Note: the PDK is modified. The flow below ran on ASAP7 with modified .lib files, in which the cells' delays, pin capacitances and power were randomly rescaled. The results are therefore not those of the original ASAP7. The other PDK files (.lef, .gds, wire RC) are unchanged.

File: config.mk
export PLATFORM = asap7
export DESIGN_NAME = mux_scan_seq
export DESIGN_NICKNAME = d
export VERILOG_FILES = /design/src/rtl/mux_scan_seq_pkg.sv /design/src/rtl/mux_scan_seq_next_ch.sv /design/src/rtl/mux_scan_seq.sv
export SDC_FILE = /design/constraint.sdc
export NUM_CORES = 1
export LEC_CHECK = 0
export ABC_CLOCK_PERIOD_IN_PS = 760
export BUFFER_PORTS_ARGS = -buffer_cell BUFx2_ASAP7_75t_R
export CAP_MARGIN = 20
export CORE_MARGIN = 3
export CORE_UTILIZATION = 50
export CORNER = TC
export CTS_BUF_LIST = BUFx4_ASAP7_75t_R
export CTS_CLUSTER_DIAMETER = 15
export DETAILED_ROUTE_END_ITERATION = 16
export PLACE_DENSITY = 0.81
export SLEW_MARGIN = 20
export SYNTH_ARGS = -nofsm -noshare
export SYNTH_HDL_FRONTEND = slang
export SYNTH_SLANG_ARGS = --single-unit
export TC_NLDM_LIB_FILES = /design/modified/asap7sc7p5t_AO_RVT_TT_nldm_211120.lib /design/modified/asap7sc7p5t_INVBUF_RVT_TT_nldm_220122.lib /design/modified/asap7sc7p5t_OA_RVT_TT_nldm_211120.lib /design/modified/asap7sc7p5t_SIMPLE_RVT_TT_nldm_211120.lib /design/modified/asap7sc7p5t_SEQ_RVT_TT_nldm_220123.lib
File: constraint.sdc
# times in ps, capacitances in fF
create_clock -name clk -period 760 [get_ports clk]
set_input_delay 76 -clock clk [delete_from_list [all_inputs] [get_ports clk]]
set_output_delay 76 -clock clk [all_outputs]
set_load 2 [all_outputs]
File: src/rtl/mux_scan_seq_pkg.sv
// Shared definitions for the scanning N:1 registered multiplexer.
package mux_scan_seq_pkg;

  // Sequencer states: manual select, automatic scan, nothing enabled to scan.
  typedef enum logic [1:0] {
    S_MAN  = 2'd0,
    S_SCAN = 2'd1,
    S_NONE = 2'd2
  } state_e;

  // Values of the mode input.
  localparam logic MODE_MAN  = 1'b0;
  localparam logic MODE_SCAN = 1'b1;

endpackage

File: src/rtl/mux_scan_seq_next_ch.sv
// Rotating priority finder: returns the first enabled channel starting at
// (inclusive) or just after (exclusive) a start index, wrapping at N_CH.
// In exclusive mode the start channel itself is the last candidate, so a
// single enabled channel finds itself.
module mux_scan_seq_next_ch #(
  parameter int N_CH  = 6,
  parameter int SEL_W = $clog2(N_CH)
) (
  input  logic [N_CH-1:0]  en_mask,
  input  logic [SEL_W-1:0] start,
  input  logic             incl,
  output logic [SEL_W-1:0] nxt,
  output logic             found
);

  int               cand_s;
  logic [SEL_W-1:0] idx_s;

  // Walk all N_CH candidates in rotating order and keep the first enabled one.
  always_comb begin
    nxt    = '0;
    found  = 1'b0;
    cand_s = 0;
    idx_s  = '0;
    for (int i = 0; i < N_CH; i++) begin
      cand_s = (int'(start) + i + int'(!incl)) % N_CH;
      idx_s  = cand_s[SEL_W-1:0];
      if (!found && en_mask[idx_s]) begin
        nxt   = idx_s;
        found = 1'b1;
      end else begin
        found = found;
      end
    end
  end

endmodule

File: src/rtl/mux_scan_seq.sv
// Parametrised N:1 registered multiplexer with a scanning channel sequencer.
// Manual mode follows sel; scan mode walks the enabled channels, DWELL
// cycles each. dout and cur_ch are registered together so cur_ch always
// names the channel that dout came from.
module mux_scan_seq
  import mux_scan_seq_pkg::*;
#(
  parameter  int N_CH  = 6,
  parameter  int WIDTH = 1,
  parameter  int DWELL = 4,
  localparam int SEL_W = $clog2(N_CH)
) (
  input  logic                  clk,
  input  logic                  rst,
  input  logic [N_CH*WIDTH-1:0] din,
  input  logic [SEL_W-1:0]      sel,
  input  logic                  mode,
  input  logic [N_CH-1:0]       en_mask,
  output logic [WIDTH-1:0]      dout,
  output logic                  dout_valid,
  output logic [SEL_W-1:0]      cur_ch
);

  localparam int               DW_W       = (DWELL > 1) ? $clog2(DWELL) : 1;
  localparam logic [DW_W-1:0]  DWELL_LAST = DW_W'(DWELL - 1);
  localparam logic [SEL_W:0]   NCH_EXT    = (SEL_W + 1)'(N_CH);

  state_e            state_r, state_nxt_s;
  logic [SEL_W-1:0]  cur_ch_r, ch_nxt_s;
  logic [DW_W-1:0]   dwell_r, dwell_nxt_s;
  logic [WIDTH-1:0]  dout_r, dout_nxt_s;
  logic              dout_valid_r, valid_nxt_s;

  logic [WIDTH-1:0]  ch_s [N_CH];
  logic              any_en_s;
  logic              sel_ok_s, sel_en_s;
  logic              cur_ok_s, cur_en_s;
  logic [SEL_W-1:0]  scan_start_s;
  logic [SEL_W-1:0]  entry_ch_s, adv_ch_s;
  logic              entry_found_s, adv_found_s;

  // Unpack the flat input bus into per-channel words.
  for (genvar k = 0; k < N_CH; k++) begin : g_unpack
    assign ch_s[k] = din[k*WIDTH +: WIDTH];
  end

  assign any_en_s     = |en_mask;
  assign sel_ok_s     = ({1'b0, sel} < NCH_EXT);
  assign sel_en_s     = sel_ok_s ? en_mask[sel] : 1'b0;
  assign cur_ok_s     = ({1'b0, cur_ch_r} < NCH_EXT);
  assign cur_en_s     = cur_ok_s ? en_mask[cur_ch_r] : 1'b0;
  // An out-of-range select starts the scan search from channel 0.
  assign scan_start_s = sel_ok_s ? sel : '0;

  mux_scan_seq_next_ch #(.N_CH(N_CH), .SEL_W(SEL_W)) u_entry (
    .en_mask (en_mask),
    .start   (scan_start_s),
    .incl    (1'b1),
    .nxt     (entry_ch_s),
    .found   (entry_found_s)
  );

  mux_scan_seq_next_ch #(.N_CH(N_CH), .SEL_W(SEL_W)) u_adv (
    .en_mask (en_mask),
    .start   (cur_ch_r),
    .incl    (1'b0),
    .nxt     (adv_ch_s),
    .found   (adv_found_s)
  );

  // State register; reset forces manual mode even in the middle of a scan.
  always_ff @(posedge clk) begin
    if (rst) begin
      state_r <= S_MAN;
    end else begin
      state_r <= state_nxt_s;
    end
  end

  // Next-state decode from mode and whether anything is enabled.
  always_comb begin
    state_nxt_s = state_r;
    case (state_r)
      S_MAN: begin
        if (mode == MODE_SCAN) begin
          state_nxt_s = any_en_s ? S_SCAN : S_NONE;
        end else begin
          state_nxt_s = S_MAN;
        end
      end
      S_SCAN: begin
        if (mode == MODE_MAN) begin
          state_nxt_s = S_MAN;
        end else if (!any_en_s) begin
          state_nxt_s = S_NONE;
        end else begin
          state_nxt_s = S_SCAN;
        end
      end
      S_NONE: begin
        if (mode == MODE_MAN) begin
          state_nxt_s = S_MAN;
        end else if (any_en_s) begin
          state_nxt_s = S_SCAN;
        end else begin
          state_nxt_s = S_NONE;
        end
      end
      default: state_nxt_s = S_MAN;
    endcase
  end

  // Output decode: choose the channel to present after this edge, the new
  // dwell count, and the data/valid that go with that channel.
  always_comb begin
    ch_nxt_s    = cur_ch_r;
    dwell_nxt_s = '0;
    dout_nxt_s  = '0;
    valid_nxt_s = 1'b0;
    case (state_nxt_s)
      S_MAN: begin
        ch_nxt_s = sel;
        if (sel_ok_s && sel_en_s) begin
          dout_nxt_s  = ch_s[sel];
          valid_nxt_s = 1'b1;
        end else begin
          dout_nxt_s  = '0;
          valid_nxt_s = 1'b0;
        end
      end
      S_SCAN: begin
        if (state_r != S_SCAN) begin
          ch_nxt_s    = entry_ch_s;
          dwell_nxt_s = '0;
          valid_nxt_s = entry_found_s;
        end else if (!cur_en_s || (dwell_r == DWELL_LAST)) begin
          // Current channel masked off or its dwell is over: move on.
          ch_nxt_s    = adv_ch_s;
          dwell_nxt_s = '0;
          valid_nxt_s = adv_found_s;
        end else begin
          ch_nxt_s    = cur_ch_r;
          dwell_nxt_s = dwell_r + DW_W'(1);
          valid_nxt_s = 1'b1;
        end
        if (valid_nxt_s) begin
          dout_nxt_s = ch_s[ch_nxt_s];
        end else begin
          dout_nxt_s = '0;
        end
      end
      S_NONE: begin
        ch_nxt_s    = cur_ch_r;
        dwell_nxt_s = '0;
        dout_nxt_s  = '0;
        valid_nxt_s = 1'b0;
      end
      default: begin
        ch_nxt_s    = '0;
        dwell_nxt_s = '0;
        dout_nxt_s  = '0;
        valid_nxt_s = 1'b0;
      end
    endcase
  end

  // Output and dwell registers.
  always_ff @(posedge clk) begin
    if (rst) begin
      dout_r       <= '0;
      dout_valid_r <= 1'b0;
      cur_ch_r     <= '0;
      dwell_r      <= '0;
    end else begin
      dout_r       <= dout_nxt_s;
      dout_valid_r <= valid_nxt_s;
      cur_ch_r     <= ch_nxt_s;
      dwell_r      <= dwell_nxt_s;
    end
  end

  assign dout       = dout_r;
  assign dout_valid = dout_valid_r;
  assign cur_ch     = cur_ch_r;

endmodule

File: asap7_excerpts/config.mk
# From asap7/config.mk (excerpt)
# The design's config.mk overrides what is set with ?=.
export DONT_USE_CELLS          = *x1p*_ASAP7* *xp*_ASAP7*
export DONT_USE_CELLS          += SDF* ICG*
export PLACE_DENSITY ?= 0.60
export MIN_ROUTING_LAYER       ?= M2
export MIN_CLK_ROUTING_LAYER   ?= M4
export MAX_ROUTING_LAYER       ?= M7
File: asap7_excerpts/tech.lef
# From asap7/lef/asap7_tech_1x_201209.lef (excerpt)
LAYER M1
  TYPE ROUTING ;
  DIRECTION VERTICAL ;
  PITCH 0.036 ;
  WIDTH 0.018 ;
END M1
LAYER M2
  TYPE ROUTING ;
  DIRECTION HORIZONTAL ;
  WIDTH 0.018 ;
  PITCH 0.045 0.036 ;
END M2
LAYER M3
  TYPE ROUTING ;
  DIRECTION VERTICAL ;
  PITCH 0.036 ;
  WIDTH 0.018 ;
END M3
LAYER M4
  TYPE ROUTING ;
  DIRECTION HORIZONTAL ;
  PITCH 0.048 ;
  WIDTH 0.024 ;
END M4
LAYER M5
  TYPE ROUTING ;
  DIRECTION VERTICAL ;
  PITCH 0.048 ;
  WIDTH 0.024 ;
END M5
LAYER M6
  TYPE ROUTING ;
  DIRECTION HORIZONTAL ;
  PITCH 0.064 ;
  WIDTH 0.032 ;
END M6
LAYER M7
  TYPE ROUTING ;
  DIRECTION VERTICAL ;
  PITCH 0.064 ;
  WIDTH 0.032 ;
  TYPE ROUTING ;
  DIRECTION VERTICAL ;
END M7
# From asap7/lef/asap7sc7p5t_28_R_1x_220121a.lef (excerpt)
SITE asap7sc7p5t
  CLASS CORE ;
  SIZE 0.054 BY 0.270 ;
END asap7sc7p5t
File: asap7_excerpts/setRC.tcl
# From asap7/setRC.tcl (excerpt)
# kohm/um and fF/um, for estimates until the routed wires are extracted.
set_layer_rc -layer M2 -resistance 4.62311E-02 -capacitance 1.84542E-01
set_layer_rc -layer M3 -resistance 3.63251E-02 -capacitance 1.53955E-01
set_layer_rc -layer M4 -resistance 2.03083E-02 -capacitance 1.89434E-01
set_layer_rc -layer M5 -resistance 1.93005E-02 -capacitance 1.71593E-01
set_layer_rc -layer M6 -resistance 1.18619E-02 -capacitance 1.76146E-01
set_layer_rc -layer M7 -resistance 1.25311E-02 -capacitance 1.47030E-01
set_wire_rc -signal -resistance 3.23151E-02 -capacitance 1.73323E-01
set_wire_rc -clock -resistance 5.13971E-02 -capacitance 1.44549E-01
File: asap7_excerpts/modified/cells.lib
/* modified .lib: these are not the original PDK's values */
/* An excerpt, not the whole library; the values are the modified ones that the flow read. It holds,
   for a selection of cell families, the type with the most total area after synthesis of run 1.
   Some cells of the worst setup path after synthesis of run 1 are included. Some of that path's
   arcs have their delay table, with only the index points near the path's slews and loads. Where
   several tables fit an arc's edges, the slowest sets its delay; tables that set no delay on this
   path are left out. Further tables are examples, with their first few index points only. All files
   have the units and conditions of the first. Other cells, attributes and tables are omitted. */
/* /design/modified/asap7sc7p5t_AO_RVT_TT_nldm_211120.lib (modified) */
library (asap7sc7p5t_AO_RVT_TT_nldm_211120) {
  delay_model : table_lookup;
  capacitive_load_unit (1,ff);
  leakage_power_unit : "1pW";
  time_unit : "1ps";
  voltage_unit : "1V";
  nom_voltage : 0.7;
  lu_table_template (delay_template_7x7_x1) {
    variable_1 : input_net_transition;
    variable_2 : total_output_net_capacitance;
  }
  power_lut_template (power_template_7x7_x1) {
    variable_1 : input_transition_time;
    variable_2 : total_output_net_capacitance;
  }
  cell (AO21x1_ASAP7_75t_R) {
    area : 0.08748;
    leakage_power () {
      value : 83.7198;
    }
    pin (Y) {
      direction : output;
      function : "(A1 * A2) + (B)";
      internal_power () {
        related_pin : "B";
        when : "(!A1 * !A2)";
        rise_power (power_template_7x7_x1) {
          index_1 ("5, 10");
          index_2 ("0.72, 1.44, 2.88");
          values ( \
            "0.0677182, 0.0704344, 0.0726582", \
            "0.064931, 0.0674938, 0.0697993" \
          );
        }
      }
    }
    pin (A1) {
      direction : input;
      capacitance : 0.483742;
      rise_capacitance : 0.483742;
      fall_capacitance : 0.476307;
    }
    pin (A2) {
      direction : input;
      capacitance : 0.495917;
      rise_capacitance : 0.495917;
      fall_capacitance : 0.495561;
    }
    pin (B) {
      direction : input;
      capacitance : 0.496541;
      rise_capacitance : 0.491124;
      fall_capacitance : 0.496541;
    }
  }
  cell (AO222x2_ASAP7_75t_R) {
    area : 0.17496;
    pin (Y) {
      direction : output;
      function : "(A1 * A2) + (B1 * B2) + (C1 * C2)";
      timing () {
        related_pin : "C2";
        timing_sense : positive_unate;
        timing_type : combinational;
        when : "(A1 * !A2 * B1 * !B2 * C1)";
        cell_fall (delay_template_7x7_x1) {
          index_1 ("20, 40");
          index_2 ("1.44, 2.88");
          values ( \
            "48.5761, 53.42", \
            "55.6038, 60.1528" \
          );
        }
      }
    }
    pin (A1) {
      direction : input;
      capacitance : 0.476724;
      rise_capacitance : 0.470464;
      fall_capacitance : 0.476724;
    }
    pin (A2) {
      direction : input;
      capacitance : 0.447759;
      rise_capacitance : 0.447754;
      fall_capacitance : 0.447759;
    }
    pin (B1) {
      direction : input;
      capacitance : 0.473626;
      rise_capacitance : 0.467854;
      fall_capacitance : 0.473626;
    }
    pin (B2) {
      direction : input;
      capacitance : 0.43417;
      rise_capacitance : 0.43417;
      fall_capacitance : 0.433074;
    }
    pin (C1) {
      direction : input;
      capacitance : 0.512555;
      rise_capacitance : 0.512555;
      fall_capacitance : 0.511772;
    }
    pin (C2) {
      direction : input;
      capacitance : 0.474835;
      rise_capacitance : 0.474835;
      fall_capacitance : 0.468579;
    }
  }
}
/* /design/modified/asap7sc7p5t_INVBUF_RVT_TT_nldm_220122.lib (modified) */
library (asap7sc7p5t_INVBUF_RVT_TT_nldm_211120) {
  lu_table_template (delay_template_7x7_x1) {
    variable_1 : input_net_transition;
    variable_2 : total_output_net_capacitance;
  }
  cell (BUFx12f_ASAP7_75t_R) {
    area : 0.26244;
    pin (Y) {
      direction : output;
      function : "A";
      timing () {
        related_pin : "A";
        timing_sense : positive_unate;
        timing_type : combinational;
        cell_fall (delay_template_7x7_x1) {
          index_1 ("20, 40");
          index_2 ("5.76, 11.52");
          values ( \
            "26.8119, 29.7361", \
            "34.2101, 37.2309" \
          );
        }
      }
    }
    pin (A) {
      direction : input;
      capacitance : 1.73373;
      rise_capacitance : 1.73373;
      fall_capacitance : 1.73264;
    }
  }
  cell (BUFx2_ASAP7_75t_R) {
    area : 0.0729;
    leakage_power () {
      value : 129.605;
    }
    pin (Y) {
      direction : output;
      function : "A";
    }
    pin (A) {
      direction : input;
      capacitance : 0.395366;
      rise_capacitance : 0.395366;
      fall_capacitance : 0.39533;
    }
  }
  cell (INVx1_ASAP7_75t_R) {
    area : 0.04374;
    leakage_power () {
      value : 63.4369;
    }
    pin (Y) {
      direction : output;
      function : "!A";
    }
    pin (A) {
      direction : input;
      capacitance : 0.681921;
      rise_capacitance : 0.681921;
      fall_capacitance : 0.681612;
    }
  }
  cell (INVx2_ASAP7_75t_R) {
    area : 0.05832;
    pin (Y) {
      direction : output;
      function : "!A";
      timing () {
        related_pin : "A";
        timing_sense : negative_unate;
        timing_type : combinational;
        cell_fall (delay_template_7x7_x1) {
          index_1 ("40, 80");
          index_2 ("1.44, 2.88, 5.76");
          values ( \
            "14.2378, 19.5204, 27.3816", \
            "18.5765, 25.8839, 36.8838" \
          );
        }
      }
    }
    pin (A) {
      direction : input;
      capacitance : 1.31209;
      rise_capacitance : 1.31209;
      fall_capacitance : 1.31077;
    }
  }
}
/* /design/modified/asap7sc7p5t_OA_RVT_TT_nldm_211120.lib (modified) */
library (asap7sc7p5t_OA_RVT_TT_nldm_211120) {
  lu_table_template (delay_template_7x7_x1) {
    variable_1 : input_net_transition;
    variable_2 : total_output_net_capacitance;
  }
  cell (OA21x2_ASAP7_75t_R) {
    area : 0.10206;
    leakage_power () {
      value : 183.157;
    }
    pin (Y) {
      direction : output;
      function : "(A1 * B) + (A2 * B)";
    }
    pin (A1) {
      direction : input;
      capacitance : 0.449294;
      rise_capacitance : 0.443187;
      fall_capacitance : 0.449294;
    }
    pin (A2) {
      direction : input;
      capacitance : 0.473762;
      rise_capacitance : 0.472978;
      fall_capacitance : 0.473762;
    }
    pin (B) {
      direction : input;
      capacitance : 0.46385;
      rise_capacitance : 0.46385;
      fall_capacitance : 0.45774;
    }
  }
  cell (OA31x2_ASAP7_75t_R) {
    area : 0.2187;
    pin (Y) {
      direction : output;
      function : "(A1 * B1) + (A2 * B1) + (A3 * B1)";
      timing () {
        related_pin : "A1";
        timing_sense : positive_unate;
        timing_type : combinational;
        cell_rise (delay_template_7x7_x1) {
          index_1 ("20, 40");
          index_2 ("1.44, 2.88");
          values ( \
            "64.1003, 72.0828", \
            "77.1006, 85.0494" \
          );
        }
      }
    }
    pin (A1) {
      direction : input;
      capacitance : 0.714222;
      rise_capacitance : 0.701106;
      fall_capacitance : 0.714222;
    }
    pin (A2) {
      direction : input;
      capacitance : 0.717917;
      rise_capacitance : 0.706114;
      fall_capacitance : 0.717917;
    }
    pin (A3) {
      direction : input;
      capacitance : 0.861548;
      rise_capacitance : 0.861548;
      fall_capacitance : 0.860358;
    }
    pin (B1) {
      direction : input;
      capacitance : 0.406458;
      rise_capacitance : 0.406458;
      fall_capacitance : 0.40018;
    }
  }
}
/* /design/modified/asap7sc7p5t_SIMPLE_RVT_TT_nldm_211120.lib (modified) */
library (asap7sc7p5t_SIMPLE_RVT_TT_nldm_211120) {
  lu_table_template (delay_template_7x7_x1) {
    variable_1 : input_net_transition;
    variable_2 : total_output_net_capacitance;
  }
  power_lut_template (power_template_7x7_x1) {
    variable_1 : input_transition_time;
    variable_2 : total_output_net_capacitance;
  }
  cell (AND2x2_ASAP7_75t_R) {
    area : 0.08748;
    leakage_power () {
      value : 98.8588;
    }
    pin (Y) {
      direction : output;
      function : "(A * B)";
      internal_power () {
        related_pin : "B";
        rise_power (power_template_7x7_x1) {
          index_1 ("5, 10");
          index_2 ("1.44, 2.88");
          values ( \
            "0.133074, 0.139098", \
            "0.130503, 0.136462" \
          );
        }
      }
    }
    pin (A) {
      direction : input;
      capacitance : 0.44466;
      rise_capacitance : 0.44466;
      fall_capacitance : 0.432495;
    }
    pin (B) {
      direction : input;
      capacitance : 0.484216;
      rise_capacitance : 0.483943;
      fall_capacitance : 0.484216;
    }
  }
  cell (AND5x2_ASAP7_75t_R) {
    area : 0.2916;
    pin (Y) {
      direction : output;
      function : "(A * B * C * D * E)";
      timing () {
        related_pin : "A";
        timing_sense : positive_unate;
        timing_type : combinational;
        cell_rise (delay_template_7x7_x1) {
          index_1 ("10, 20, 40");
          index_2 ("5.76, 11.52");
          values ( \
            "46.9185, 61.6165", \
            "49.7634, 64.459", \
            "55.6012, 70.2976" \
          );
        }
      }
    }
    pin (A) {
      direction : input;
      capacitance : 0.917622;
      rise_capacitance : 0.912235;
      fall_capacitance : 0.917622;
    }
    pin (B) {
      direction : input;
      capacitance : 0.873053;
      rise_capacitance : 0.873053;
      fall_capacitance : 0.841645;
    }
    pin (C) {
      direction : input;
      capacitance : 0.899593;
      rise_capacitance : 0.899593;
      fall_capacitance : 0.867578;
    }
    pin (D) {
      direction : input;
      capacitance : 0.871809;
      rise_capacitance : 0.871809;
      fall_capacitance : 0.834146;
    }
    pin (E) {
      direction : input;
      capacitance : 0.860139;
      rise_capacitance : 0.860139;
      fall_capacitance : 0.82395;
    }
  }
  cell (NAND2x1_ASAP7_75t_R) {
    area : 0.08748;
    leakage_power () {
      value : 70.2513;
    }
    pin (Y) {
      direction : output;
      function : "(!A) + (!B)";
    }
    pin (A) {
      direction : input;
      capacitance : 0.871361;
      rise_capacitance : 0.871361;
      fall_capacitance : 0.839494;
    }
    pin (B) {
      direction : input;
      capacitance : 0.871491;
      rise_capacitance : 0.870182;
      fall_capacitance : 0.871491;
    }
  }
  cell (NAND2x2_ASAP7_75t_R) {
    area : 0.1458;
    pin (Y) {
      direction : output;
      function : "(!A) + (!B)";
      timing () {
        related_pin : "B";
        timing_sense : negative_unate;
        timing_type : combinational;
        cell_rise (delay_template_7x7_x1) {
          index_1 ("20, 40, 80");
          index_2 ("1.44, 2.88");
          values ( \
            "16.5445, 20.8107", \
            "22.1219, 27.8551", \
            "30.0459, 38.0043" \
          );
        }
      }
    }
    pin (A) {
      direction : input;
      capacitance : 1.6914;
      rise_capacitance : 1.6914;
      fall_capacitance : 1.62584;
    }
    pin (B) {
      direction : input;
      capacitance : 1.79478;
      rise_capacitance : 1.79356;
      fall_capacitance : 1.79478;
    }
  }
  cell (NOR2x1_ASAP7_75t_R) {
    area : 0.08748;
    leakage_power () {
      value : 57.444;
    }
    pin (Y) {
      direction : output;
      function : "(!A * !B)";
    }
    pin (A) {
      direction : input;
      capacitance : 0.761034;
      rise_capacitance : 0.732445;
      fall_capacitance : 0.761034;
    }
    pin (B) {
      direction : input;
      capacitance : 0.773057;
      rise_capacitance : 0.773057;
      fall_capacitance : 0.77118;
    }
  }
  cell (NOR3x1_ASAP7_75t_R) {
    area : 0.16038;
    pin (Y) {
      direction : output;
      function : "(!A * !B * !C)";
      timing () {
        related_pin : "A";
        timing_sense : negative_unate;
        timing_type : combinational;
        cell_fall (delay_template_7x7_x1) {
          index_1 ("20, 40");
          index_2 ("0.72, 1.44");
          values ( \
            "24.7051, 30.456", \
            "32.1665, 39.7705" \
          );
        }
      }
    }
    pin (A) {
      direction : input;
      capacitance : 1.00004;
      rise_capacitance : 1.00004;
      fall_capacitance : 0.997698;
    }
    pin (B) {
      direction : input;
      capacitance : 0.97144;
      rise_capacitance : 0.932497;
      fall_capacitance : 0.97144;
    }
    pin (C) {
      direction : input;
      capacitance : 0.938752;
      rise_capacitance : 0.895698;
      fall_capacitance : 0.938752;
    }
  }
  cell (OR3x1_ASAP7_75t_R) {
    area : 0.08748;
    leakage_power () {
      value : 73.102;
    }
    pin (Y) {
      direction : output;
      function : "(A) + (B) + (C)";
    }
    pin (A) {
      direction : input;
      capacitance : 0.508698;
      rise_capacitance : 0.508698;
      fall_capacitance : 0.506894;
    }
    pin (B) {
      direction : input;
      capacitance : 0.475633;
      rise_capacitance : 0.465899;
      fall_capacitance : 0.475633;
    }
    pin (C) {
      direction : input;
      capacitance : 0.475879;
      rise_capacitance : 0.465237;
      fall_capacitance : 0.475879;
    }
  }
  cell (OR3x2_ASAP7_75t_R) {
    area : 0.10206;
    pin (Y) {
      direction : output;
      function : "(A) + (B) + (C)";
      timing () {
        related_pin : "B";
        timing_sense : positive_unate;
        timing_type : combinational;
        cell_fall (delay_template_7x7_x1) {
          index_1 ("10, 20");
          index_2 ("2.88, 5.76");
          values ( \
            "67.2702, 78.5196", \
            "71.3068, 82.5797" \
          );
        }
      }
    }
    pin (A) {
      direction : input;
      capacitance : 0.508656;
      rise_capacitance : 0.508656;
      fall_capacitance : 0.508017;
    }
    pin (B) {
      direction : input;
      capacitance : 0.473956;
      rise_capacitance : 0.464177;
      fall_capacitance : 0.473956;
    }
    pin (C) {
      direction : input;
      capacitance : 0.499204;
      rise_capacitance : 0.48925;
      fall_capacitance : 0.499204;
    }
  }
  cell (XNOR2x1_ASAP7_75t_R) {
    area : 0.17496;
    leakage_power () {
      value : 213.76;
    }
    pin (Y) {
      direction : output;
      function : "(A * B) + (!A * !B)";
      timing () {
        related_pin : "A";
        timing_sense : positive_unate;
        timing_type : combinational;
        when : "B";
        cell_rise (delay_template_7x7_x1) {
          index_1 ("5, 10, 20");
          index_2 ("0.72, 1.44");
          values ( \
            "33.9273, 37.752", \
            "36.454, 40.1105", \
            "41.964, 45.6022" \
          );
        }
      }
    }
    pin (A) {
      direction : input;
      capacitance : 1.23084;
      rise_capacitance : 1.20395;
      fall_capacitance : 1.23084;
    }
    pin (B) {
      direction : input;
      capacitance : 1.22824;
      rise_capacitance : 1.21941;
      fall_capacitance : 1.22824;
    }
  }
}
/* /design/modified/asap7sc7p5t_SEQ_RVT_TT_nldm_220123.lib (modified) */
library (asap7sc7p5t_SEQ_RVT_TT_nldm_220123) {
  lu_table_template (delay_template_7x7) {
    variable_1 : input_net_transition;
    variable_2 : total_output_net_capacitance;
  }
  power_lut_template (passive_power_template_7x1) {
    variable_1 : input_transition_time;
  }
  cell (DFFHQNx1_ASAP7_75t_R) {
    area : 0.2916;
    leakage_power () {
      value : 172.303;
    }
    pin (QN) {
      direction : output;
      function : "IQN";
      timing () {
        related_pin : "CLK";
        timing_sense : non_unate;
        timing_type : rising_edge;
        cell_rise (delay_template_7x7) {
          index_1 ("5, 10");
          index_2 ("2.88, 5.76");
          values ( \
            "102.675, 125.564", \
            "105.656, 128.542" \
          );
        }
      }
    }
    pin (CLK) {
      direction : input;
      capacitance : 0.403526;
      rise_capacitance : 0.403297;
      fall_capacitance : 0.403526;
      internal_power () {
        when : "(!D * !QN)";
        fall_power (passive_power_template_7x1) {
          index_1 ("5, 10");
          values ( \
            "0.56236, 0.558997" \
          );
        }
      }
    }
    pin (D) {
      direction : input;
      capacitance : 0.474999;
      rise_capacitance : 0.474999;
      fall_capacitance : 0.47235;
    }
    ff (IQN,IQNN) {
      clocked_on : "CLK";
      next_state : "!D";
    }
  }
}
Results with the modified .lib:
# Word level (Yosys, flattened, before mapping)

Cells that the tools add are included.

Multiplexer cells: 76
Reduce and logical (&&, ||, !) cells: 28
Bitwise gates (word level): 3
Divide/modulo/power cells: 12
Add/subtract/negate cells: 16
Eq/ne operators: 6
Order comparisons: 18

Operators by type and width:

| operator              | number |
|---|---|
| $mod 32x4->32 const B | 11 |
| $add 32x2->32 const B | 5 |
| $lt 3x4->1 const B    | 14 |
| $bmux 1 s3            | 16 |
| $mux 3                | 16 |
| $mux 1                | 38 |
| $mod 4x4->32 const B  | 1 |
| $add 3x2->4 const B   | 4 |
| $add 3x3->4 const B   | 4 |
| $logic_and 1x1->1     | 11 |
| $logic_not 1->1       | 11 |
| $pmux 3 s3            | 1 |
| $add 3x1->4 const B   | 2 |
| $ge 4x4->1 const B    | 2 |
| $not 3->4             | 2 |
| $eq 2x2->1 const B    | 3 |
| $lt 3x3->1 const B    | 2 |
| $mux 2                | 3 |
| $reduce_or 6->1       | 1 |
| $eq 2x1->1 const B    | 2 |
| $logic_not 2->1       | 2 |
| $pmux 1 s2            | 2 |
| $reduce_or 4->1       | 1 |
| $reduce_or 3->1       | 1 |
| 4 further kinds       | 4 |

Flip-flop bits (word level): 9
Output and inout bits: 5
Word-level logic and storage cells: 164

# Longest topological paths before layout

Gate-level depths: netlist of run 1.

Depth after elaboration: 29
Gate-level depth with buffers: 12

# By module

Synthesis of run 1 repeated with hierarchy kept, for this count alone.

Cells, all modules: 342
Area, all modules: 38.141 um^2

By module, submodules not included:

| module                          | area an instance (um^2) | times used | sequential area each (um^2) | cells an instance |
|---|---|---|---|---|
| mux_scan_seq_next_ch at u_entry | 13.764                  | 1          | 0.000                       | 117 |
| mux_scan_seq                    | 12.714                  | 1          | 2.624                       | 119 |
| mux_scan_seq_next_ch at u_adv   | 11.664                  | 1          | 0.000                       | 106 |

# Worst setup path after synthesis of run 1

Ideal clock, no wire load.

Path type: register to register
From: register cur_ch_r[1], in the netlist cur_ch[1]
To: register dout_r, in the netlist dout
Stages on the path, launching flop included: 12
Arrival: 608.3 ps
Setup time: 36.0 ps
Slack: 115.6 ps
Cells stage by stage: DFFHQNx1 INVx2 BUFx12f OR3x2 NAND2x2 OA31x2 AND5x2 NOR3x1 OA33x2 AO222x2 OA211x2 AOI211x1

Longest elaborated chain between the ends: 29

RTL lines:

| what                                                   | line                | source |
|---|---|---|
| from (decl)                                            | mux_scan_seq.sv:29  | `logic [SEL_W-1:0] cur_ch_r, ch_nxt_s;` |
| from (signal assigned)                                 | mux_scan_seq.sv:177 | `cur_ch_r <= ch_nxt_s;` |
| branches (longest 27 deep; another with $add 32x2->32) | --                  |  |
| $mux 1 *                                               | mux_scan_seq.sv:146 | `if (valid_nxt_s) begin` |
| $pmux 1 s2 *                                           | mux_scan_seq.sv:120 | `case (state_nxt_s)` |
| to (signal assigned)                                   | mux_scan_seq.sv:175 | `dout_r <= dout_nxt_s;` |
| to (decl)                                              | mux_scan_seq.sv:31  | `logic [WIDTH-1:0] dout_r, dout_nxt_s;` |

Every way passes the cells marked *. The select of a mux whose other input is x is not followed.
A chain may end at the register's enable or synchronous reset.

# Final worst setup path of run 1

From: register cur_ch_r[0], in the netlist cur_ch[0]
To: register dout_r, in the netlist dout

Same word-level chain as after synthesis.

# Use of the excerpt's cells after synthesis of run 1

Instances and area:

| cell             | number | total area (um^2) |
|---|---|---|
| AND2x2           | 36     | 3.149 |
| AO21x1           | 35     | 3.062 |
| DFFHQNx1         | 9      | 2.624 |
| NAND2x1          | 19     | 1.662 |
| OA21x2           | 14     | 1.429 |
| OR3x1            | 11     | 0.962 |
| BUFx2            | 13     | 0.948 |
| OA31x2           | 4      | 0.875 |
| INVx1            | 18     | 0.787 |
| NOR2x1           | 7      | 0.612 |
| NOR3x1           | 3      | 0.481 |
| AO222x2          | 2      | 0.350 |
| AND5x2           | 1      | 0.292 |
| NAND2x2          | 2      | 0.292 |
| BUFx12f          | 1      | 0.262 |
| INVx2            | 3      | 0.175 |
| XNOR2x1          | 1      | 0.175 |
| OR3x2            | 1      | 0.102 |
| other types (28) | 121    | 15.222 |
| all cells        | 301    | 33.461 |

# Cell delays on the worst setup path before layout of run 1

Ideal clock, no wire load.

Path type: register to register
Clock arrival at the launching flip-flop: 0.0 ps

Arcs:

| cell     | timing arc | transitions  | input slew (ps) | output load (fF) | cell delay (ps) | arrival at the output (ps) |
|---|---|---|---|---|---|---|
| DFFHQNx1 | CLK -> QN  | rise -> rise | 0.0             | 3.71             | 106.3           | 106.3 |
| INVx2    | A -> Y     | rise -> fall | 75.7            | 2.13             | 21.5            | 127.8 |
| BUFx12f  | A -> Y     | fall -> fall | 24.9            | 7.22             | 29.4            | 157.2 |
| OR3x2    | B -> Y     | fall -> fall | 12.2            | 3.61             | 71.0            | 228.2 |
| NAND2x2  | B -> Y     | fall -> rise | 37.5            | 1.94             | 23.3            | 251.6 |
| OA31x2   | A1 -> Y    | rise -> rise | 28.0            | 0.91             | 66.4            | 317.9 |
| AND5x2   | A -> Y     | rise -> rise | 22.8            | 2.95             | 43.4            | 361.4 |
| NOR3x1   | A -> Y     | rise -> fall | 26.5            | 0.47             | 25.0            | 386.3 |
| OA33x2   | B3 -> Y    | fall -> fall | 34.9            | 0.47             | 81.6            | 468.0 |
| AO222x2  | C2 -> Y    | fall -> fall | 26.7            | 0.32             | 47.2            | 515.2 |
| OA211x2  | C -> Y     | fall -> fall | 12.8            | 0.84             | 75.4            | 590.7 |
| AOI211x1 | C -> Y     | fall -> rise | 26.9            | 0.48             | 17.7            | 608.3 |

Arrival: 608.3 ps
Required time: 724.0 ps
Slack: 115.6 ps

Results with the modified .lib:
==> impl_metrics.yaml, run 1 <==
outcome:
  status: "complete, no violations"
timing:
  fin_tns_setup_ps: 0
  rsz0062_at_grt: "no"
  tightest_slew_ps: 130.9
  min_period_ps: 710.3
  finalSetupViolations: 0
  fin_skew_ps: 1.328
  slew_headroom: 0.5910
  slew_violations: 0
  layout_setup_ws_ps: 49.74
  hold_viol_final: 0
  period_share: 0.9346
  max_freq_mhz: 1408
worst_setup_path:
  setup.worst_path.class: "register to register"
  cp.required_ps: 797
  cp-startpoint: "cur_ch[0]$_SDFFE_PP0N_"
  crit_path_start_kind: "register"
  arrival_ps: 748
  regToRegSetupSlack_ps: 50
  cp-end-kind: "register"
  worstReg2RegEnd: "dout$_SDFF_PP0_"
  reg2reg_depth: 11
  endpoint: "dout$_SDFF_PP0_"
  reg2reg_from: "cur_ch[0]$_SDFFE_PP0N_"
  crit_path_max_fanout: 21
floorplanning:
  rows: 29
  io_pins: 23
  core_um2: 63.85
  die_area_um2: 201.1
  initial_utilization: 0.5241
  die_h_um: 14.18
  die_w_um: 14.18
global_routing:
  gr-total-overflow: 0
  grt_pass1_vias: 2605
  grt_pass1_wl_um: 1232
  gr-usage-all-layers: 0.04515
  grt_max_degree: 22
clock_network:
  path_clk_slew_ps: 17
  cts-buffers-inserted: 3
  cts_setup_buffers: 0
  clk_latency_ps: 58
  root_buffer: "BUFx4"
  cts_sinks: 9
  clockBufferDepth: 2
  hold_buffers: 0
  cts_tree: "built"
  cts-htree-levels: 1
  cts_resized: 0
pwr:
  peakVddDrop_mv: 0.6515
  powerDensity_mw_per_mm2: 2366
  p_leak_uw: 0.02078
placed_design:
  port_buffers: 22
  place_ws_ps: 55.36
  gp_congestion: 0.5654
  dp_hpwl_um: 626.5
synthesis:
  async_flop_share: 0
  yosysSeqAreaShare: 0.07843
  synth_area_leader_cell: "AND2x2"
  yosysWarningCount: 1
  synth_top_area_share: 0.09412
  synth_cell_types: 46
  syn_area_per_cell_um2: 0.1112
  synthCells: 301
  yosys-top-cells-area: "AND2x2, AO21x1, DFFHQNx1"
  synth_nets: 319
  ys_seq_elements: 9
  mappedNetlistArea_um2: 33.46
  synth_top_flop_cell: "DFFHQNx1"
final_layout:
  fill_cells: 366
  layout-drive-gt1-share: 0.3592
  antenna_cells: 0
  num-nets-final: 328
  synthToLayoutAreaGrowth_pct: 6.231
flow_run:
  drv_cap: 0
drt:
  drt-initial-drc-count: 85
  first_pass_iters: 4
  postRouteAntennaNets: 0
  num_vias: 2980
  avgViaCountPerCell: 8.120
  wire_per_inst_um: 2.139
  drcViolationCount: 0
  wl_um: 785
min_path:
  hold_path_class: "input port to register"
==> area by class of cell <==
| cell class | instances | area, µm² | area share |
|---|---|---|---|
| multi-input combinational | 249 | 27.85 | 0.7834 |
| sequential | 9 | 2.624 | 0.07383 |
| timing repair buffer | 26 | 2.012 | 0.05660 |
| tap | 58 | 1.691 | 0.04758 |
| inverter | 21 | 0.9623 | 0.02707 |
| clock buffer | 4 | 0.4082 | 0.01148 |
==> metrics by stage <==
stage,hold slack (ps),util,total power (µW),area [µm²],std cells
2_1_floorplan,94.16,-,67.17,33.46,301
3_3_place_gp,96.56,0.5504,73.35,35.14,363
3_5_place_dp,97.89,0.5504,74.04,35.14,363
4_1_cts,33.33,0.5567,83.53,35.55,367
5_1_grt,33.61,0.5567,87.44,35.55,367
6_report,33.64,0.5567,84.09,35.55,367
==> metal layers <==
metal | GRT usage | routed length (µm) | vias to the layer above
M7 | 0 | 0 | -
M6 | 0 | 0 | 0
M5 | 0.006894 | 17 | 0
M4 | 0.01297 | 110 | 20
M3 | 0.09124 | 377 | 239
M2 | 0.1050 | 280 | 1574
M1 | - | - | 1147
==> worst min path at each step <==
| stage | start | end | slack [ps] | cells after the start |
|---|---|---|---|---|
| detailed placement | dwell_r[0]$_SDFF_PP0_ | dwell_r[0]$_SDFF_PP0_ | 98 | 1 |
| global route | rst | dout_valid$_SDFF_PP0_ | 34 | 2 |
| floorplan | dwell_r[0]$_SDFF_PP0_ | dwell_r[0]$_SDFF_PP0_ | 94 | 1 |
| CTS | rst | dout_valid$_SDFF_PP0_ | 33 | 2 |
| finish | rst | dout_valid$_SDFF_PP0_ | 34 | 2 |
| global placement | dwell_r[0]$_SDFF_PP0_ | dwell_r[0]$_SDFF_PP0_ | 97 | 1 |
==> logic make-up after synthesis <==
family / after synthesis / synth area share
AO/OA/AOI/OAI: 125 / 0.4723
AND/OR/NAND/NOR: 121 / 0.3451
XOR/XNOR: 3 / 0.01481
flip-flops: 9 / 0.07843
buffers and inverters: 43 / 0.08932
==> cells in the mapped netlist, types with 2 or more instances <==
master    instances
AND2x2           36
AND3x1           21
AND4x1            8
AO21x1           35
AO221x1          10
AO222x2           2
AO22x1            2
AO31x2            3
AO32x1            6
AOI211x1          5
AOI21x1          15
AOI221x1          5
AOI22x1           4
BUFx2            13
BUFx3             5
BUFx4f            2
DFFHQNx1          9
INVx1            18
INVx2             3
NAND2x1          19
NAND2x2           2
NAND3x1           2
NOR2x1            7
NOR3x1            3
OA211x2           3
OA21x2           14
OA31x2            4
OAI21x1          10
OAI22x1           2
OR2x2             4
OR3x1            11
OR4x1             4
==> state kept, by name (all words and copies together), names as in the netlist <==
name and flops:
cur_ch 3, dwell_r 2, state_r 2, dout 1, dout_valid 1
==> worst max-delay path, stage by stage (launching register included) <==
cell,delay [ps]
DFFHQNx1,87
BUFx3,51
INVx1,71
OR4x1,89
AND4x1,33
AOI21x1,28
AND3x1,49
NOR3x1,43
OA33x2,87
AO222x2,48
OA211x2,77
AOI211x1,19
==> power by group <==
part           switching (µW)  internal [µW]  leakage (µW)
registers               0.671           15.0       0.00151
logic                    36.2           22.3        0.0188
clock network            4.40           5.41      0.000454
total                    41.3           42.8        0.0208
==> placed cells by master (no fill, tap or decap), drive strengths merged, types with 2 or more instances in the layout <==
cell	n
OR4	4
OAI21	10
OA31	4
OR3	12
NAND2	21
XNOR2	2
OA21	14
INV	21
AO21	35
AND2	36
AO221	10
OA211	3
AO222	2
AND3	21
AND5	2
AOI211	5
AO31	3
AO32	6
NOR3	3
OAI22	2
NAND3	2
AND4	8
AOI21	15
BUF	30
AOI221	5
AOI22	4
AO22	2
DFFHQN	9
NOR2	8
OR2	4
(Power assumes the default switching activity.)
==> run 2: changes to the inputs <==
--- a/config.mk
+++ b/config.mk
@@ -14,7 +14,7 @@
 export CTS_BUF_LIST = BUFx4_ASAP7_75t_R
 export CTS_CLUSTER_DIAMETER = 15
 export DETAILED_ROUTE_END_ITERATION = 16
-export PLACE_DENSITY = 0.81
+export PLACE_DENSITY = 0.8
 export SLEW_MARGIN = 20
 export SYNTH_ARGS = -nofsm -noshare
 export SYNTH_HDL_FRONTEND = slang
Results with the modified .lib:
==> run 2 against run 1 <==
Wire length is 1.9% lower. First-iteration DRC count is 7.1% lower. Design area stayed put. Critical endpoint unchanged. Critical path type unchanged. Flip-flop and latch count stayed put. Highest routed layer unchanged.
==> impl_metrics.yaml, run 2 (synthesis gave the netlist of run 1 again) <==
timing:
  finalSetupViolations: 0
  period_share: 0.9209
  slew_headroom: 0.5911
  rsz0062_at_grt: "no"
  fin_skew_ps: 1.960
  min_period_ps: 699.9
  slew_violations: 0
  hold_viol_final: 0
  fin_tns_setup_ps: 0
  max_freq_mhz: 1429
  tightest_slew_ps: 130.8
final_layout:
  seq_area_um2: 2.624
  layout-drive-gt1-share: 0.3592
  largest_reg_flops: 3
  multi_input_area_um2: 27.85
  num-nets-final: 328
  synthToLayoutAreaGrowth_pct: 6.231
  fill_cells: 353
  mostFrequentLayoutCells: "AND2x2, AO21x1, BUFx2, AND3x1, NAND2x1"
  final_common_cell: "AND2x2"
  final_util: 0.5567
  antenna_cells: 0
floorplanning:
  die_h_um: 14.18
  core_um2: 63.85
  io_pins: 23
  die_w_um: 14.18
  initial_utilization: 0.5241
  die_area_um2: 201.1
  rows: 29
clock_network:
  clk_latency_ps: 58
  root_buffer: "BUFx4"
  clockBufferDepth: 2
  cts_tree: "built"
  cts-htree-levels: 1
  path_clk_slew_ps: 17
  cts_setup_buffers: 0
  cts_resized: 0
  cts-buffers-inserted: 3
  cts_sinks: 9
  hold_buffers: 0
placed_design:
  gp_congestion: 0.5775
  dp_hpwl_um: 618.7
  port_buffers: 22
pwr:
  p_leak_uw: 0.02078
  peakVddDrop_mv: 0.6312
  powerDensity_mw_per_mm2: 2361
  p_comb_frac: 0.695
  pwr-share-clk: 0.118
  pwr-share-seq: 0.187
  swShare: 0.4904
  p_int_uw: 42.75
  power_switching_uw: 41.16
worst_setup_path:
  crit_cells: 11
  reg2reg_from: "cur_ch[0]$_SDFFE_PP0N_"
  cp-end-kind: "register"
  setup.worst_path.class: "register to register"
  critPathBufInv: 2
  path_cells: "BUFx3, INVx1, OR4x1, AND4x1, AOI21x1, AND3x1, NOR3x1, OA33x2, AO222x2, OA211x2, AOI211x1"
  critPathTopFamily: "compound AO/OA/AOI/OAI gates"
  slowest_delay_ps: 89
  reg2reg_depth: 11
  crit_path_max_fanout: 21
  regToRegSetupSlack_ps: 60
  crit_slowest_cell: "OR4x1"
  worstReg2RegEnd: "dout$_SDFF_PP0_"
  crit_path_start_kind: "register"
  cp.required_ps: 799
  arrival_ps: 739
drt:
  postRouteAntennaNets: 0
  drcViolationCount: 0
  wire_per_inst_um: 2.098
  drt-initial-drc-count: 79
  first_pass_iters: 4
  wl_um: 770
  num_vias: 2960
  avgViaCountPerCell: 8.065
min_path:
  worstHoldStart: "rst"
  hold_path_class: "input port to register"
  min_to: "dout_valid$_SDFF_PP0_"
  hold_depth: 2
outcome:
  status: "complete, no violations"
global_routing:
  gr-usage-all-layers: 0.04494
  gr-total-overflow: 0
  grt_pass1_wl_um: 1220
  grt_pass1_vias: 2590
  grt_max_degree: 22
flow_run:
  drv_cap: 0
## run 2: cell counts in the layout (fill, tap and decap cells not counted)
Identical to the previous run, type by type.
## run 2: how the worst max path moves through the flow
stage | startpoint | to | slack, ps
floorplan | cur_ch[1]$_SDFFE_PP0N_ | dout$_SDFF_PP0_ | 116
global route | cur_ch[0]$_SDFFE_PP0N_ | dout$_SDFF_PP0_ | 45
detailed placement | cur_ch[0]$_SDFFE_PP0N_ | dout$_SDFF_PP0_ | 60
CTS | cur_ch[1]$_SDFFE_PP0N_ | dout$_SDFF_PP0_ | 66
global placement | cur_ch[1]$_SDFFE_PP0N_ | dout$_SDFF_PP0_ | 65
finish | cur_ch[0]$_SDFFE_PP0N_ | dout$_SDFF_PP0_ | 60
## run 2: layout make-up
| type | count | area share |
|---|---|---|
| Tap cell | 58 | 0.04758 |
| Sequential cell | 9 | 0.07383 |
| Multi-Input combinational cell | 249 | 0.7834 |
| Timing Repair Buffer | 26 | 0.05660 |
| Inverter | 21 | 0.02707 |
| Clock buffer | 4 | 0.01148 |
## run 2: power groups by stage
stage               clock [µW]  combinational (µW)  sequential, µW
floorplan                    0                51.1            16.1
CTS                       9.85                57.8            15.7
global route              10.4                61.2            15.7
global placement             0                57.2            16.2
finish                    9.90                58.3            15.7
detailed placement           0                57.7            16.2
## run 2: per-layer routing
| metal | global-route usage | wire (µm) |
|---|---|---|
| M2 | 0.1076 | 293 |
| M3 | 0.08580 | 354 |
| M4 | 0.01556 | 104 |
| M5 | 0.007299 | 17 |
| M6 | 0 | 0 |
| M7 | 0 | 0 |
## run 2: per-stage QoR
| step | std cells | area, µm² | worst slack (ps) | total power, µW | hold WS [ps] |
|---|---|---|---|---|---|
| 2_1_floorplan | 301 | 33.46 | 115.6 | 67.17 | 94.16 |
| 3_3_place_gp | 363 | 35.14 | 64.69 | 73.35 | 96.77 |
| 3_5_place_dp | 363 | 35.14 | 60.20 | 73.86 | 99.32 |
| 4_1_cts | 367 | 35.55 | 65.87 | 83.37 | 32.80 |
| 5_1_grt | 367 | 35.55 | 45.13 | 87.40 | 33.63 |
| 6_report | 367 | 35.55 | 60.13 | 83.93 | 32.65 |
==> run 3: changes to the inputs <==
--- a/config.mk
+++ b/config.mk
@@ -5,6 +5,7 @@
 export SDC_FILE = /design/constraint.sdc
 export NUM_CORES = 1
 export LEC_CHECK = 0
+export ABC_AREA = 1
 export ABC_CLOCK_PERIOD_IN_PS = 760
 export BUFFER_PORTS_ARGS = -buffer_cell BUFx2_ASAP7_75t_R
 export CAP_MARGIN = 20
@@ -14,9 +15,11 @@
 export CTS_BUF_LIST = BUFx4_ASAP7_75t_R
 export CTS_CLUSTER_DIAMETER = 15
 export DETAILED_ROUTE_END_ITERATION = 16
-export PLACE_DENSITY = 0.8
+export PLACE_DENSITY = 0.79
 export SLEW_MARGIN = 20
 export SYNTH_ARGS = -nofsm -noshare
 export SYNTH_HDL_FRONTEND = slang
+export SYNTH_HIERARCHICAL = 1
+export SYNTH_MINIMUM_KEEP_SIZE = 0
 export SYNTH_SLANG_ARGS = --single-unit
 export TC_NLDM_LIB_FILES = /design/modified/asap7sc7p5t_AO_RVT_TT_nldm_211120.lib /design/modified/asap7sc7p5t_INVBUF_RVT_TT_nldm_220122.lib /design/modified/asap7sc7p5t_OA_RVT_TT_nldm_211120.lib /design/modified/asap7sc7p5t_SIMPLE_RVT_TT_nldm_211120.lib /design/modified/asap7sc7p5t_SEQ_RVT_TT_nldm_220123.lib
Results with the modified .lib:
==> run 3 against run 2 <==
Combinational power grew 40%. Flip-flop and latch count unchanged. Clock skew fell by 0.13 ps. Non-clock buffer count down 1. Design area increased by 17%. Critical path type unchanged. Highest routed layer is now M7.
==> impl_metrics.yaml, run 3 <==
synthesis:
  synth_top_area_share: 0.2538
  netlist_top_cells_count: "AOI21x1, INVx1, NAND2x1"
  synth_cell_types: 38
  yosysMostFrequentCell: "AOI21x1"
  yosys-top-cells-area: "AOI21x1, NAND2x1, INVx1"
  async_flop_share: 0
  synth_area_leader_cell: "AOI21x1"
  mappedNetlistArea_um2: 38.61
  syn_area_per_cell_um2: 0.1016
  ys_seq_elements: 9
  synthCells: 380
  synth_top_flop_cell: "DFFHQNx1"
  yosysSeqAreaShare: 0.06798
  yosysWarningCount: 34
clock_network:
  cts-buffers-inserted: 3
  cts_sinks: 9
  cts_resized: 0
  clockBufferDepth: 2
  cts_tree: "built"
  hold_buffers: 0
  cts-htree-levels: 1
  root_buffer: "BUFx4"
  path_clk_slew_ps: 17
  clk_latency_ps: 58
  cts_setup_buffers: 0
floorplanning:
  initial_utilization: 0.5273
  die_h_um: 14.79
  die_area_um2: 218.7
  die_w_um: 14.79
  io_pins: 23
  rows: 31
  core_um2: 73.22
final_layout:
  layout-drive-gt1-share: 0.2804
  antenna_cells: 0
  largest_reg_flops: 3
  num-nets-final: 422
  fill_cells: 413
  final_common_cell: "AOI21x1"
  mostFrequentLayoutCells: "AOI21x1, INVx1, NAND2x1, AND2x2, BUFx2"
  synthToLayoutAreaGrowth_pct: 7.288
drt:
  postRouteAntennaNets: 0
  drt-m2-wl_um: 282
  wire_per_inst_um: 1.647
  drcViolationCount: 0
  routed.top_layer: "M7"
  m3RoutedLength_um: 371
  first_pass_iters: 4
  wl_m4_um: 60
  avgViaCountPerCell: 6.471
  num_vias: 3009
  wl_um: 766
  drt-initial-drc-count: 50
worst_setup_path:
  crit_path_start_kind: "register"
  cp-end-kind: "register"
  path_common_cell: "AOI21x1"
  crit_path_max_fanout: 11
  crit_slowest_cell: "DFFHQNx1"
  setup.worst_path.class: "register to register"
  cp.required_ps: 800
  slowest_delay_ps: 141
  arrival_ps: 701
  path_cells: "INVx6, INVx1, AOI211x1, AOI21x1, AND2x2, AOI21x1, AOI211x1, AND3x2, NOR2x1, AOI21x1, INVx1, AOI21x1, INVx1, AOI21x1, AOI21x1, NAND2x1, AOI21x1, INVx2, NAND2x1, AOI21x1"
timing:
  max_freq_mhz: 1515
  slew_headroom: 0.6038
  slew_violations: 0
  holdWs_ps: 47.77
  fin_tns_setup_ps: 0
  hold_viol_final: 0
  tightest_slew_ps: 126.8
  min_period_ps: 660.3
  layout_setup_ws_ps: 99.75
  rsz0062_at_grt: "no"
  period_share: 0.8688
  finalSetupViolations: 0
  fin_skew_ps: 1.825
flow_run:
  drv_cap: 0
placed_design:
  gp_congestion: 0.5659
  port_buffers: 22
  place_ws_ps: 46.51
  dp_hpwl_um: 682.9
global_routing:
  grt_pass1_vias: 2810
  gr-usage-all-layers: 0.04305
  grt_pass1_wl_um: 1265
  gr-total-overflow: 0
  grt_max_degree: 12
pwr:
  peakVddDrop_mv: 0.6188
  total_power_uw: 107.7
  powerDensity_mw_per_mm2: 2601
  p_leak_uw: 0.02508
outcome:
  status: "complete, no violations"
min_path:
  hold_path_class: "input port to register"
-- run 3: worst paths after layout --
kind	slack, ps	end	cells after the start	from
setup / recovery	100	dout$_SDFF_PP0_	20	cur_ch[1]$_SDFFE_PP0N_
hold / removal	48	state_r[0]$_SDFF_PP0_	2	rst
hold reg to reg	103	dwell_r[1]$_SDFF_PP0_	2	dwell_r[1]$_SDFF_PP0_
setup reg to reg	100	dout$_SDFF_PP0_	20	cur_ch[1]$_SDFFE_PP0N_
-- run 3: per-stage QoR --
step	area [µm²]	std cells	utilization
after global routing	41.42	465	0.5657
after CTS	41.42	465	0.5657
after global placement	41.01	461	0.5601
final	41.42	465	0.5657
after detailed placement	41.01	461	0.5601
after floorplan	38.74	383	-
-- run 3: layout make-up --
class | instances | area [µm²] | share of cell area
inverter | 89 | 4.432 | 0.1070
clock buffer | 4 | 0.4082 | 0.009856
tap | 62 | 1.808 | 0.04365
multi-input combinational | 271 | 30.06 | 0.7258
tie | 5 | 0.2187 | 0.005280
timing repair buffer | 25 | 1.866 | 0.04505
sequential | 9 | 2.624 | 0.06336
-- run 3: logic make-up after synthesis --
logic type,count (synthesis),share of synthesized area
DFF,9,0.06798
other,2,0.002266
buffers and inverters,98,0.1511
AOI/OAI and AO/OA,135,0.4260
and+or+nand+nor,136,0.3527
-- run 3: worst max-delay path: cells and delay by family (launching register included) --
family	cells	cell delay (ps)
AO/OA/AOI/OAI	10	238
AND/OR/NAND/NOR	5	145
flip-flops	1	141
buffers and inverters	5	111
-- run 3: power breakdown --
part	internal, µW	switching (µW)	total (µW)
clock network	5.41	4.31	9.72
logic	22.5	59.4	81.9
registers	15.2	0.959	16.1
-- run 3: routing by layer --
| layer | vias up | track usage |
|---|---|---|
| M1 | 1263 | - |
| M2 | 1560 | 0.09265 |
| M3 | 147 | 0.08883 |
| M4 | 33 | 0.008227 |
| M5 | 4 | 0.01709 |
| M6 | 2 | 0 |
| M7 | - | 0 |
